**src/rtl/cc_branch_pkg.sv**
```systemverilog
// rtl/cc_branch_pkg.sv - shared encodings for the Bicc branch condition unit
package cc_branch_pkg;

    typedef logic [1:0] state_t;

    localparam state_t IDLE    = 2'd0;
    localparam state_t WAIT_CC = 2'd1;
    localparam state_t EVAL    = 2'd2;
    localparam state_t RESP    = 2'd3;

    localparam logic [3:0] COND_BN   = 4'b0000;
    localparam logic [3:0] COND_BE   = 4'b0001;
    localparam logic [3:0] COND_BLE  = 4'b0010;
    localparam logic [3:0] COND_BL   = 4'b0011;
    localparam logic [3:0] COND_BLEU = 4'b0100;
    localparam logic [3:0] COND_BCS  = 4'b0101;
    localparam logic [3:0] COND_BNEG = 4'b0110;
    localparam logic [3:0] COND_BVS  = 4'b0111;
    localparam logic [3:0] COND_BA   = 4'b1000;
    localparam logic [3:0] COND_BNE  = 4'b1001;
    localparam logic [3:0] COND_BG   = 4'b1010;
    localparam logic [3:0] COND_BGE  = 4'b1011;
    localparam logic [3:0] COND_BGU  = 4'b1100;
    localparam logic [3:0] COND_BCC  = 4'b1101;
    localparam logic [3:0] COND_BPOS = 4'b1110;
    localparam logic [3:0] COND_BVC  = 4'b1111;

    localparam int FLAG_V = 3;
    localparam int FLAG_C = 2;
    localparam int FLAG_N = 1;
    localparam int FLAG_Z = 0;

endpackage

```
**src/rtl/cc_cond_eval.sv**
```systemverilog
// rtl/cc_cond_eval.sv - combinational Bicc/Ticc condition evaluator
module cc_cond_eval
    import cc_branch_pkg::*;
(
    input  logic [3:0] flags,
    input  logic [3:0] cond,
    output logic       taken
);

    logic v, c, n, z;
    logic base;

    assign v = flags[FLAG_V];
    assign c = flags[FLAG_C];
    assign n = flags[FLAG_N];
    assign z = flags[FLAG_Z];

    // cond[3] inverts the lower-half test; "always" is the complement of "never"
    always_comb begin
        base = 1'b0;
        case (cond[2:0])
            COND_BN[2:0]:   base = 1'b0;
            COND_BE[2:0]:   base = z;
            COND_BLE[2:0]:  base = z | (n ^ v);
            COND_BL[2:0]:   base = n ^ v;
            COND_BLEU[2:0]: base = c | z;
            COND_BCS[2:0]:  base = c;
            COND_BNEG[2:0]: base = n;
            COND_BVS[2:0]:  base = v;
            default:        base = 1'b0;
        endcase
        taken = base ^ cond[3];
    end

endmodule

```
**src/rtl/cc_branch_cond.sv**
```systemverilog
// rtl/cc_branch_cond.sv - branch resolution FSM with PSR-write stall and taken counter
module cc_branch_cond
    import cc_branch_pkg::*;
#(
    parameter int DATAWIDTH_ALU_SELECTION = 4,
    parameter int DATAWIDTH_COND          = 4,
    parameter int DATAWIDTH_BUS           = 32,
    parameter int DATAWIDTH_COUNT         = 16
) (
    input  logic                               CC_BRANCH_CLOCK_50,
    input  logic                               CC_BRANCH_RESET_InHigh,
    input  logic [DATAWIDTH_ALU_SELECTION-1:0] CC_BRANCH_PSR_IN,
    input  logic                               CC_BRANCH_SETCC_PENDING,
    input  logic                               CC_BRANCH_REQ_VALID,
    output logic                               CC_BRANCH_REQ_READY,
    input  logic [DATAWIDTH_COND-1:0]          CC_BRANCH_COND,
    input  logic                               CC_BRANCH_ANNUL,
    input  logic [DATAWIDTH_BUS-1:0]           CC_BRANCH_TARGET,
    output logic                               CC_BRANCH_RESP_VALID,
    output logic                               CC_BRANCH_TAKEN,
    output logic                               CC_BRANCH_ANNUL_SLOT,
    output logic [DATAWIDTH_BUS-1:0]           CC_BRANCH_TARGET_OUT,
    output logic [DATAWIDTH_COUNT-1:0]         CC_BRANCH_TAKEN_COUNT
);

    localparam logic [DATAWIDTH_COUNT-1:0] COUNT_ONE = 1;

    state_t                      state;
    state_t                      state_next;
    logic [DATAWIDTH_COND-1:0]   cond_q;
    logic                        annul_q;
    logic [DATAWIDTH_BUS-1:0]    target_q;
    logic                        eval_taken;
    logic                        accept;

    assign accept = CC_BRANCH_REQ_VALID & (state == IDLE);

    cc_cond_eval u_cond_eval (
        .flags (CC_BRANCH_PSR_IN),
        .cond  (cond_q),
        .taken (eval_taken)
    );

    always_ff @(posedge CC_BRANCH_CLOCK_50) begin
        if (CC_BRANCH_RESET_InHigh) begin
            state <= IDLE;
        end else begin
            state <= state_next;
        end
    end

    always_comb begin
        state_next = state;
        case (state)
            IDLE: begin
                if (accept) begin
                    state_next = CC_BRANCH_SETCC_PENDING ? WAIT_CC : EVAL;
                end
            end
            WAIT_CC: state_next = EVAL;
            EVAL:    state_next = RESP;
            RESP:    state_next = IDLE;
            default: state_next = IDLE;
        endcase
    end

    always_comb begin
        CC_BRANCH_REQ_READY  = 1'b0;
        CC_BRANCH_RESP_VALID = 1'b0;
        if (!CC_BRANCH_RESET_InHigh) begin
            CC_BRANCH_REQ_READY  = (state == IDLE);
            CC_BRANCH_RESP_VALID = (state == RESP);
        end
    end

    // Results are captured on the EVAL->RESP edge and held until the next response
    always_ff @(posedge CC_BRANCH_CLOCK_50) begin
        if (CC_BRANCH_RESET_InHigh) begin
            cond_q                <= '0;
            annul_q               <= 1'b0;
            target_q              <= '0;
            CC_BRANCH_TAKEN       <= 1'b0;
            CC_BRANCH_ANNUL_SLOT  <= 1'b0;
            CC_BRANCH_TARGET_OUT  <= '0;
            CC_BRANCH_TAKEN_COUNT <= '0;
        end else begin
            if (accept) begin
                cond_q   <= CC_BRANCH_COND;
                annul_q  <= CC_BRANCH_ANNUL;
                target_q <= CC_BRANCH_TARGET;
            end
            if (state == EVAL) begin
                CC_BRANCH_TAKEN      <= eval_taken;
                CC_BRANCH_ANNUL_SLOT <= annul_q & (~eval_taken | (cond_q == COND_BA));
                CC_BRANCH_TARGET_OUT <= target_q;
                if (eval_taken && (CC_BRANCH_TAKEN_COUNT != '1)) begin
                    CC_BRANCH_TAKEN_COUNT <= CC_BRANCH_TAKEN_COUNT + COUNT_ONE;
                end
            end
        end
    end

endmodule
```
**config.mk**
```make
export PLATFORM = asap7
export DESIGN_NAME = cc_branch_cond
export DESIGN_NICKNAME = d
export VERILOG_FILES = /design/src/rtl/cc_branch_pkg.sv /design/src/rtl/cc_cond_eval.sv /design/src/rtl/cc_branch_cond.sv
export SDC_FILE = /design/constraint.sdc
export NUM_CORES = 1
export LEC_CHECK = 0
export BUFFER_PORTS_ARGS = -buffer_cell BUFx2_ASAP7_75t_R
export CAP_MARGIN = 5
export CORE_MARGIN = 0.75
export CORE_UTILIZATION = 55
export CORNER = WC
export CTS_CLUSTER_DIAMETER = 8
export DETAILED_ROUTE_END_ITERATION = 10
export GPL_ROUTABILITY_DRIVEN = 1
export GPL_TIMING_DRIVEN = 1
export PLACE_DENSITY = 0.81
export SKIP_CTS_REPAIR_TIMING = 1
export SYNTH_ARGS = -nofsm -noshare
export SYNTH_HDL_FRONTEND = slang
export SYNTH_SLANG_ARGS = --single-unit
export TNS_END_PERCENT = 100
```
**constraint.sdc**
```tcl
# times in ps, capacitances in fF
create_clock -name CC_BRANCH_CLOCK_50 -period 480 [get_ports CC_BRANCH_CLOCK_50]
set_input_delay 24 -clock CC_BRANCH_CLOCK_50 [delete_from_list [all_inputs] [get_ports CC_BRANCH_CLOCK_50]]
set_output_delay 24 -clock CC_BRANCH_CLOCK_50 [all_outputs]
set_load 2 [all_outputs]
```
# == After elaboration in Yosys (flattened, before gate mapping) ==
# Index checks and enable logic that the tools add are counted.
# word_totals
ff_bits,89
latch_bits,0
ramBits,0
rom_bits,0
input_bits,45
out_inout_bits,52
wordCells,40
memories,0
# op_classes
add_sub_neg,1
mul,0
n_div,0
magnitude_cmp,0
n_eq_ne,13
n_shift,0
muxes,6
n_bitwise,8
reduce_logical,4
# op_table
operator,count
"adder 16 x 1 -> 16 bit, second input constant",1
"inequality test 16 bit, second input constant",1
"== test 3 bit, second input constant",4
one-hot mux 1 bit (8 select lines),1
one-hot mux 2 bit (4 select lines),1
"== test 3 x 2 -> 1 bit, second input constant",2
"== test 2 bit, second input constant",2
"== test 4 bit, second input constant",1
2-to-1 mux 2 bit,2
"== test 3 x 1 -> 1 bit, second input constant",1
logical NOT 3 bit,1
bitwise OR 1 bit,3
bitwise AND 1 bit,2
"== test 2 x 1 -> 1 bit, second input constant",1
logical NOT 2 bit,1
2-to-1 mux 1 bit,2
"inequality test 2 bit, second input constant",1
AND reduction 2 bit,1
XOR 1 bit,2
logical AND 1 bit,1
NOT 1 bit,1

# == Longest topological paths before layout ==
# Gate-level depths: netlist of the first run.
# logic_depth
ltp_word,7
mapped_depth,9
mapped_depth_nobuf,7

# == Cells and area by module ==
# A second synthesis of the first run with hierarchy kept.
# hier_totals
hier_cells,486
hier_area_um2,60.886
# by_module_without_submodules
mod,instances,cells_per_inst,area_per_inst_um2,seq_area_each_um2
cc_branch_cond,1,470,59.443,25.952
cc_cond_eval,1,16,1.443,0.000

# == Worst setup path after synthesis of the first run ==
# No wires, ideal clock.
# synth_path
path_kind,register to register
from,register CC_BRANCH_TAKEN_COUNT[3]
to,register CC_BRANCH_TAKEN_COUNT[7]
setup_ps,29.2
t_arrival_ps,413.7
required_ps,450.8
path_slack_ps,37.1
stages_incl_launch_ff,8
cell_sequence,DFFHQNx1 > OR5x1 > NOR2x1 > AO21x2 > AOI21x1 > BUFx4f > NAND2x1 > AND3x2
# synth_via
elab_chain_len,3
word_cells_on_any_way,4
classes_between,1 x add/sub; 1 x eq/ne; 2 x reduce/logical
# synth_lines
element,line,text
"start, declared",cc_branch_cond.sv:23,output logic [DATAWIDTH_COUNT-1:0] CC_BRANCH_TAKEN_COUNT
"start signal, assigned",cc_branch_cond.sv:97,CC_BRANCH_TAKEN_COUNT <= CC_BRANCH_TAKEN_COUNT + COUNT_ONE;
"parallel branches: the longest is 3 deep, another holds adder 16 x 1 -> 16 bit",-,
# Parallel ways; which one is timed is not known.
# A chain may end at the register's enable or synchronous reset.

# == Final worst setup path of the first run ==
# layout_path
from,register cond_q[2]
to,register CC_BRANCH_TAKEN_COUNT[15]
# layout_via
elab_chain_len,5
word_cells_on_any_way,12
classes_between,7 x eq/ne; 1 x mux; 1 x bitwise; 3 x reduce/logical
# layout_lines
element,line,text
"start, declared",cc_branch_cond.sv:30,logic [DATAWIDTH_COND-1:0] cond_q;
"start signal, assigned",cc_branch_cond.sv:79,cond_q <= '0;
"start signal, assigned",cc_branch_cond.sv:88,cond_q <= CC_BRANCH_COND;
"== test 3 bit, or another cell as far along",cc_cond_eval.sv:21,case (cond[2:0])
one-hot mux 1 bit (8 select lines) (*),cc_cond_eval.sv:21,
XOR 1 bit (*),cc_cond_eval.sv:32,taken = base ^ cond[3];
logical AND 1 bit (*),cc_branch_cond.sv:96,if (eval_taken && (CC_BRANCH_TAKEN_COUNT != '1)) begin
AND reduction 2 bit (no line) (*),-,
# Mark *: on every way between the ends. The rest lies on a longest branch, timed or not.

==> results of run 1 <==
flip-flops by register name, indices dropped and copies added (netlist names):
signal                 flops
CC_BRANCH_TAKEN_COUNT     16
annul_q                    1
CC_BRANCH_TAKEN            1
CC_BRANCH_TARGET_OUT      32
target_q                  32
state                      2
cond_q                     4
CC_BRANCH_ANNUL_SLOT       1
placed cells by master (no fill, tap or decap), types with 4 or more instances in the layout:
cell / synthesis / final
DFFHQNx1: 89 / 89
NOR2x1: 7 / 7
AO21x1: 13 / 13
OR4x1: 4 / 4
INVx1: 62 / 61
BUFx2: 98 / 204
OA21x2: 4 / 4
AND3x1: 4 / 4
AND3x2: 5 / 5
OR5x1: 4 / 4
OR3x1: 11 / 11
OA211x2: 73 / 73
NAND2x1: 77 / 77
OAI21x1: 5 / 5
worst paths after layout:
check | endpoint | slack [ps] | depth (start not counted)
setup / recovery | CC_BRANCH_TAKEN_COUNT[15]$_SDFFE_PP0P_ | 19 | 8
hold / removal | CC_BRANCH_TAKEN_COUNT[0]$_SDFFE_PP0P_ | 13 | 5
setup reg to reg | CC_BRANCH_TAKEN_COUNT[15]$_SDFFE_PP0P_ | 19 | 8
hold reg to reg | CC_BRANCH_TAKEN_COUNT[11]$_SDFFE_PP0P_ | 91 | 1
layer usage:
layer | up-vias | part of all wire (%)
M4 | 67 | 8.8
M5 | 0 | 4.7
M6 | 0 | 0
M1 | 1721 | -
M2 | 2157 | 37
M7 | - | 0
M3 | 220 | 49
power groups by stage:
| stage | Clock [mW] | Sequential, mW | Combinational, mW |
|---|---|---|---|
| after floorplan | 0 | 0.210 | 0.0745 |
| after global placement | 0 | 0.210 | 0.0762 |
| after detailed placement | 0 | 0.211 | 0.0769 |
| after CTS | 0.0967 | 0.203 | 0.0774 |
| after global routing | 0.101 | 0.204 | 0.0919 |
| final | 0.0949 | 0.203 | 0.0870 |
cells by family after synthesis:
family	after synthesis
buffers and inverters	163
and+or+nand+nor	123
AOI/OAI and AO/OA	103
DFF	89
xor gates and xnor gates	1
worst reg2reg max path, stage by stage, from the launching register on:
cell and delay, ps:
DFFHQNx1 112, NAND2x1 46, OAI21x1 22, AO221x1 57, AO21x1 45, AND2x4 49
OR4x1 62, AOI21x1 19, BUFx2 30
stage by stage:
stage	util, %	hold WS (ps)	setup slack, ps	power [mW]	cell area, um^2
6_report	66.01	12.90	19.28	0.3852	70.22
5_1_grt	66.01	4.223	5.949	0.3978	70.22
4_1_cts	60.25	-50.45	4.577	0.3774	64.09
3_5_place_dp	58.80	73.04	16.89	0.2875	62.55
3_3_place_gp	58.80	74.17	27.16	0.2865	62.55
2_1_floorplan	-	58.08	37.15	0.2843	59.40
final cells by class:
type | instances | area, um^2 | share of cell area, %
well taps | 76 | 2.216 | 3.156
inverters | 62 | 2.726 | 3.883
multi-input cells | 227 | 23.21 | 33.06
repair buffers | 197 | 14.57 | 20.74
flip-flops and latches | 89 | 25.95 | 36.96
clock buffers | 14 | 1.473 | 2.097
clock inverters | 1 | 0.07290 | 0.1038
==> impl_metrics.json, run 1 <==
{
  "status": "complete, no violations",
  "switching_share_pct": 27.15,
  "netlist_area_um2": 59.40,
  "ys_ff_latch": 89,
  "die_area_um2": 141.4,
  "p_int_uw": 279.8,
  "synth_comb_area_leader": "compound AO/OA/AOI/OAI gates",
  "finClkSkew_ps": 10.43,
  "hp-start": "CC_BRANCH_RESET_InHigh",
  "grt-ovfl-total": 0,
  "cp_top_family": "simple AND/OR/NAND/NOR gates",
  "ys_seq_area_share_pct": 43.69,
  "setup_viol": 0,
  "place_inst": 568,
  "slowest_stage": "DFFHQNx1",
  "dr_wl_m4_um": 90,
  "clockRootBuffer": "BUFx2",
  "clk_latency_ps": 101,
  "clk_path_buf_depth": 2,
  "portBuffers": 96,
  "p_per_area_nw_per_um2": 5486,
  "wl_m2_um": 378,
  "endpoint_kind": "flip-flop",
  "synth_simple_gate_area_share_pct": 19.00,
  "tns_ps": 0,
  "post-route-period-util_pct": 95.98,
  "synthToLayoutAreaGrowth_pct": 18.21,
  "grtUsagem2_pct": 18.97,
  "die_h_um": 11.89,
  "track_usage_pct": 8.341,
  "p_clk_share_pct": 24.6,
  "syn-num-nets": 524,
  "ir_worst_vdd_v": 0.002527,
  "num-fill-cells": 560,
  "cts_buffers": 9,
  "crit_chain": "NAND2x1 > OAI21x1 > AO221x1 > AO21x1 > AND2x4 > OR4x1 > AOI21x1 > BUFx2",
  "n_antenna_cell": 0,
  "hold_class": "in -> reg",
  "path_buf_inv": 1,
  "worst-setup-path-type": "reg -> reg",
  "period_needed_ps": 460.7,
  "rsz0062_at_grt": "false",
  "initial_core_util_pct": 55.84,
  "fp.dieW_um": 11.89,
  "drtAntennaViolNets": 0,
  "yosysTopAreaCell": "DFFHQNx1",
  "tightest_slew_ps": 216.9,
  "startpoint": "cond_q[2]$_SDFFE_PP0P_",
  "synth_top_area_share_pct": 43.69,
  "grt_pass1_wl_um": 1539,
  "synth_compound_area_share_pct": 19.81,
  "max_freq_mhz": 2171,
  "worstPathArrival_ps": 542,
  "synth.distinct_cells": 28,
  "fin_cells": 666,
  "drt-initial-drc-count": 116,
  "r2r-start": "cond_q[2]$_SDFFE_PP0P_",
  "final_max_slew_viol_count": 0,
  "drive_above_1_share_pct": 51.36,
  "synthArstFlopShare_pct": 0,
  "cts_tree": "built",
  "top_usage_layer": "M2",
  "use_m4_pct": 2.576,
  "gp_routability_congestion": 0.5595,
  "nets": 631,
  "grt_start_max_net_pins": 75,
  "hold_violations": 0,
  "yosysWarningCount": 1,
  "max_stage_delay_ps": 112,
  "grt_pass1_vias": 3691,
  "wl_m3_um": 500,
  "htreeDepth": 3,
  "p_sw_uw": 104.6,
  "worstSetupStartpointType": "flip-flop",
  "ys.flop_type": "DFFHQNx1",
  "wl_um": 1017,
  "synthCells": 479,
  "ioPinCount": 97,
  "drc": 0,
  "rows": 38,
  "max_slew_margin_pct": 32.20,
  "cap_violations": 0,
  "use_m3_pct": 15.71,
  "cp_max_fo": 15,
  "pwr-share-seq_pct": 52.8,
  "required_ps": 562,
  "viasPerCell": 6.254,
  "p_leak_nw": 847.7,
  "place_hpwl_um": 644.7,
  "ys_top_cells_by_area": "DFFHQNx1, OA211x2, BUFx2",
  "wl_per_cell_um": 1.527,
  "clkSinkCount": 89,
  "yosys.area_share.xor_xnor_pct": 0.2700,
  "synthMostInstantiatedCell": "BUFx2",
  "synth_fa_ha_area_share_pct": 0,
  "synth.avg_cell_area_um2": 0.1240,
  "cts.clk_slew.worst_paths_ps": 60,
  "via_count": 4165,
  "yosys-top-cells-count": "BUFx2, DFFHQNx1, NAND2x1, OA211x2, INVx1",
  "core-area_um2": 106.4,
  "power_frac_comb_pct": 22.6,
  "first_pass_iters": 4
}
Note: power is estimated with default switching activity, not from simulation.
==> inputs of run 2 (changes only) <==
--- a/config.mk
+++ b/config.mk
@@ -7,14 +7,16 @@
 export LEC_CHECK = 0
 export BUFFER_PORTS_ARGS = -buffer_cell BUFx2_ASAP7_75t_R
 export CAP_MARGIN = 5
+export CELL_PAD_IN_SITES_DETAIL_PLACEMENT = 0
+export CELL_PAD_IN_SITES_GLOBAL_PLACEMENT = 1
 export CORE_MARGIN = 0.75
-export CORE_UTILIZATION = 55
+export CORE_UTILIZATION = 43
 export CORNER = WC
 export CTS_CLUSTER_DIAMETER = 8
 export DETAILED_ROUTE_END_ITERATION = 10
 export GPL_ROUTABILITY_DRIVEN = 1
 export GPL_TIMING_DRIVEN = 1
-export PLACE_DENSITY = 0.81
+export PLACE_DENSITY_LB_ADDON = 0.1
 export SKIP_CTS_REPAIR_TIMING = 1
 export SYNTH_ARGS = -nofsm -noshare
 export SYNTH_HDL_FRONTEND = slang
==> impl_metrics.json, run 2 (synthesis results as in run 1) <==
{
  "finClkSkew_ps": 5.696,
  "wl_um": 1014,
  "rsz0062_at_grt": "false",
  "hold_ws_ps": 8.108,
  "die_area_um2": 175.6,
  "gp_routability_congestion": 0.4997,
  "final_max_slew_viol_count": 0,
  "cts.clk_slew.worst_paths_ps": 37,
  "portBuffers": 96,
  "worstSetupStartpointType": "flip-flop",
  "fp.dieW_um": 13.25,
  "final_common_cell": "BUFx2",
  "clk_latency_ps": 94,
  "initial_core_util_pct": 43.66,
  "tightest_slew_ps": 157.6,
  "ir_worst_vdd_v": 0.001982,
  "nets": 630,
  "clockRootBuffer": "BUFx4",
  "worst-setup-path-type": "reg -> reg",
  "n_antenna_cell": 0,
  "worstPathArrival_ps": 530,
  "ioPinCount": 97,
  "grt-ovfl-total": 0,
  "clkSinkCount": 89,
  "track_usage_pct": 7.049,
  "startpoint": "cond_q[2]$_SDFFE_PP0P_",
  "htreeDepth": 3,
  "period_needed_ps": 456.4,
  "endpoint_kind": "flip-flop",
  "r2r-start": "cond_q[2]$_SDFFE_PP0P_",
  "status": "complete, no violations",
  "drtAntennaViolNets": 0,
  "setup_viol": 0,
  "place_hpwl_um": 672.5,
  "viasPerCell": 6.034,
  "cts_buffers": 9,
  "max_freq_mhz": 2191,
  "grt_pass1_vias": 3606,
  "synthToLayoutAreaGrowth_pct": 19.44,
  "p_per_area_nw_per_um2": 5742,
  "die_h_um": 13.25,
  "p_leak_nw": 860.2,
  "post-route-period-util_pct": 95.08,
  "required_ps": 553,
  "wl_per_cell_um": 1.502,
  "via_count": 4073,
  "hold_violations": 0,
  "grt_pass1_wl_um": 1606,
  "cts_tree": "built",
  "drt-initial-drc-count": 106,
  "core-area_um2": 136.0,
  "drc": 0,
  "hp-start": "CC_BRANCH_RESET_InHigh",
  "drive_above_1_share_pct": 51.27,
  "grt_start_max_net_pins": 51,
  "final_cell_mix": "BUFx2, DFFHQNx1, NAND2x1, OA211x2, INVx1",
  "tns_ps": 0,
  "top_regs": "CC_BRANCH_TARGET_OUT x32, target_q x32, CC_BRANCH_TAKEN_COUNT x16",
  "cp_max_fo": 12,
  "clk_path_buf_depth": 2,
  "max_slew_margin_pct": 50.75,
  "rows": 43,
  "first_pass_iters": 2,
  "cap_violations": 0,
  "hold_class": "in -> reg"
}
==> run 2: changes by cell type in the layout (fill, tap and decap cells not counted), sizes merged <==
cell	change
INV	-1
==> run 2: area by class of cell <==
| type | instances | area, um^2 |
|---|---|---|
| timing repair buffer | 196 | 14.52 |
| multi-input combinational | 227 | 23.21 |
| inverter | 62 | 2.726 |
| fill | 755 | 65.10 |
| sequential | 89 | 25.95 |
| clock buffer | 15 | 2.027 |
| tap | 86 | 2.508 |
==> run 2: critical path, stage by stage, from the launching register on <==
cell	delay (ps)
DFFHQNx1	106
NAND2x1	45
OAI21x1	22
AO221x1	56
NAND3x1	35
AOI21x1	57
BUFx2	56
NAND2x1	17
AND3x2	41
==> run 2: path summary, 6_finish.rpt <==
check,slack [ps],cells after the start,end
worst max register to register,24,8,CC_BRANCH_TAKEN_COUNT[1]$_SDFFE_PP0P_
worst min register to register,85,1,CC_BRANCH_TAKEN_COUNT[15]$_SDFFE_PP0P_
worst max-delay path,24,8,CC_BRANCH_TAKEN_COUNT[1]$_SDFFE_PP0P_
worst min-delay path,8,4,CC_BRANCH_TAKEN_COUNT[0]$_SDFFE_PP0P_
==> run 2: metal layers <==
metal | global-route usage (%) | vias to the layer above | routed length (um)
M1 | - | 1719 | -
M2 | 15.61 | 2132 | 436
M3 | 12.78 | 156 | 459
M4 | 2.917 | 66 | 67
M5 | 3.581 | 0 | 49
M6 | 0 | 0 | 0
M7 | 0 | - | 0
==> run 2: where the power goes <==
part | internal, mW | switching (mW) | leakage [nW]
Combinational | 0.0443 | 0.0408 | 582
Clock | 0.0625 | 0.0556 | 37.0
Sequential | 0.195 | 0.00881 | 241
Total | 0.301 | 0.105 | 860
==> run 2: per-stage QoR <==
step	cells	power, mW	util (%)	cell area, um^2	setup slack, ps
detailed placement	578	0.2877	46.25	62.93	17.63
floorplan	479	0.2843	-	59.40	37.15
CTS	593	0.4012	47.74	64.95	15.43
finish	675	0.4074	52.15	70.95	23.60
global route	675	0.4208	52.15	70.95	4.756
global placement	578	0.2874	46.25	62.93	23.88
==> inputs of run 3 (changes only) <==
==> constraint.sdc (replaced) <==
# times in ps, capacitances in fF
create_clock -name CC_BRANCH_CLOCK_50 -period 480 [get_ports CC_BRANCH_CLOCK_50]
set_input_delay 96 -clock CC_BRANCH_CLOCK_50 [delete_from_list [all_inputs] [get_ports CC_BRANCH_CLOCK_50]]
set_output_delay 96 -clock CC_BRANCH_CLOCK_50 [all_outputs]
set_load 2 [all_outputs]
==> impl_metrics.json, run 3 (synthesis results as in run 1) <==
{
  "fp.dieW_um": 13.25,
  "final_common_cell": "BUFx2",
  "ir_worst_vdd_v": 0.001960,
  "worst-setup-path-type": "reg -> reg",
  "top_regs": "CC_BRANCH_TARGET_OUT x32, target_q x32, CC_BRANCH_TAKEN_COUNT x16",
  "drive_above_1_share_pct": 43.73,
  "clk_latency_ps": 94,
  "clockRootBuffer": "BUFx4",
  "cts_tree": "built",
  "place_ws_ps": -1.648,
  "final_cell_area_um2": 64.66,
  "die_area_um2": 175.6,
  "grt-ovfl-total": 0,
  "track_usage_pct": 7.245,
  "synthToLayoutAreaGrowth_pct": 8.861,
  "slowest_stage": "DFFHQNx1",
  "crit_chain": "OR5x1 > BUFx2 > OR3x1 > OR4x1 > OR3x1 > AOI211x1",
  "path_buf_inv": 1,
  "core-area_um2": 136.0,
  "cp_top_family": "simple AND/OR/NAND/NOR gates",
  "clkSinkCount": 89,
  "drtAntennaViolNets": 0,
  "dr_wl_m4_um": 73,
  "die_h_um": 13.25,
  "grt_pass1_wl_um": 1657,
  "max_stage_delay_ps": 94,
  "wl_m2_um": 429,
  "initial_core_util_pct": 43.66,
  "portBuffers": 96,
  "worstSetupStartpointType": "flip-flop",
  "p_per_area_nw_per_um2": 5821,
  "final_cell_mix": "BUFx2, DFFHQNx1, NAND2x1, OA211x2, INVx1",
  "ioPinCount": 97,
  "post-route-period-util_pct": 93.72,
  "endpoint_kind": "flip-flop",
  "drt-initial-drc-count": 82,
  "clk_path_buf_depth": 2,
  "tightest_slew_ps": 159.5,
  "power.total_uw": 376.4,
  "grt_pass1_vias": 3664,
  "tns_ps": 0,
  "viasPerCell": 6.364,
  "cts_buffers": 9,
  "placed_area_um2": 62.91,
  "wl_m3_um": 445,
  "first_pass_iters": 4,
  "required_ps": 550,
  "p_leak_nw": 771.5,
  "place_hpwl_um": 680.5,
  "hold_class": "in -> reg",
  "wl_um": 993,
  "wl_per_cell_um": 1.666,
  "nets": 551,
  "n_antenna_cell": 0,
  "htreeDepth": 3,
  "cts.clk_slew.worst_paths_ps": 38,
  "drc": 0,
  "max_freq_mhz": 2223,
  "period_needed_ps": 449.8,
  "hold_ws_ps": 46.69,
  "cp_max_fo": 5,
  "grt_start_max_net_pins": 51,
  "rows": 43,
  "worstPathArrival_ps": 520,
  "finalWorstSetupSlack_ps": 30.15,
  "hold_violations": 0,
  "via_count": 3793,
  "reg2reg_slack_ps": 30,
  "status": "complete, no violations",
  "gp_routability_congestion": 0.5019,
  "cp_common_cell": "OR3x1",
  "finClkSkew_ps": 6.274,
  "max_slew_margin_pct": 50.14,
  "rsz0062_at_grt": "false",
  "final_max_slew_viol_count": 0,
  "setup_viol": 0,
  "cap_violations": 0
}
## run 3: changes by cell type in the layout (fill, tap and decap cells not counted), sizes merged
cell	before	now
BUF	211	130
INV	62	64
## run 3: routing by layer
metal,part of all wire (%),GRT usage (%),vias up
M1,-,-,1561
M2,43,16.59,1983
M3,45,13.14,181
M4,7.4,2.487,68
M5,4.5,3.581,0
M6,0,0,0
M7,0,0,-
## run 3: layout make-up
class / instances / area [um^2]
clock buffers: 13 / 1.385
clock inverters: 2 / 0.1458
fillers: 735 / 71.38
inverters: 62 / 2.726
multi-input cells: 227 / 23.21
flip-flops and latches: 89 / 25.95
well taps: 86 / 2.508
repair buffers: 117 / 8.733
## run 3: where the power goes
group / internal [mW] / total (mW) / switching [mW]
registers: 0.195 / 0.204 / 0.00872
logic: 0.0378 / 0.0774 / 0.0391
clock network: 0.0407 / 0.0954 / 0.0547
total: 0.273 / 0.376 / 0.103
## run 3: per-stage QoR
stage                     util (%)  cells
after global placement       46.24    579
final                        47.53    596
after global routing         47.53    596
after detailed placement     46.24    579
after CTS                    47.37    594
after floorplan                  -    479
## run 3: final timing paths
path	endpoint	startpoint	depth (start not counted)
worst max-delay path	CC_BRANCH_TAKEN_COUNT[14]$_SDFFE_PP0P_	CC_BRANCH_TAKEN_COUNT[4]$_SDFFE_PP0P_	6
worst min-delay path	target_q[27]$_SDFFE_PP0P_	CC_BRANCH_TARGET[27]	2
worst max register to register	CC_BRANCH_TAKEN_COUNT[14]$_SDFFE_PP0P_	CC_BRANCH_TAKEN_COUNT[4]$_SDFFE_PP0P_	6
worst min register to register	CC_BRANCH_TAKEN_COUNT[15]$_SDFFE_PP0P_	CC_BRANCH_TAKEN_COUNT[15]$_SDFFE_PP0P_	1
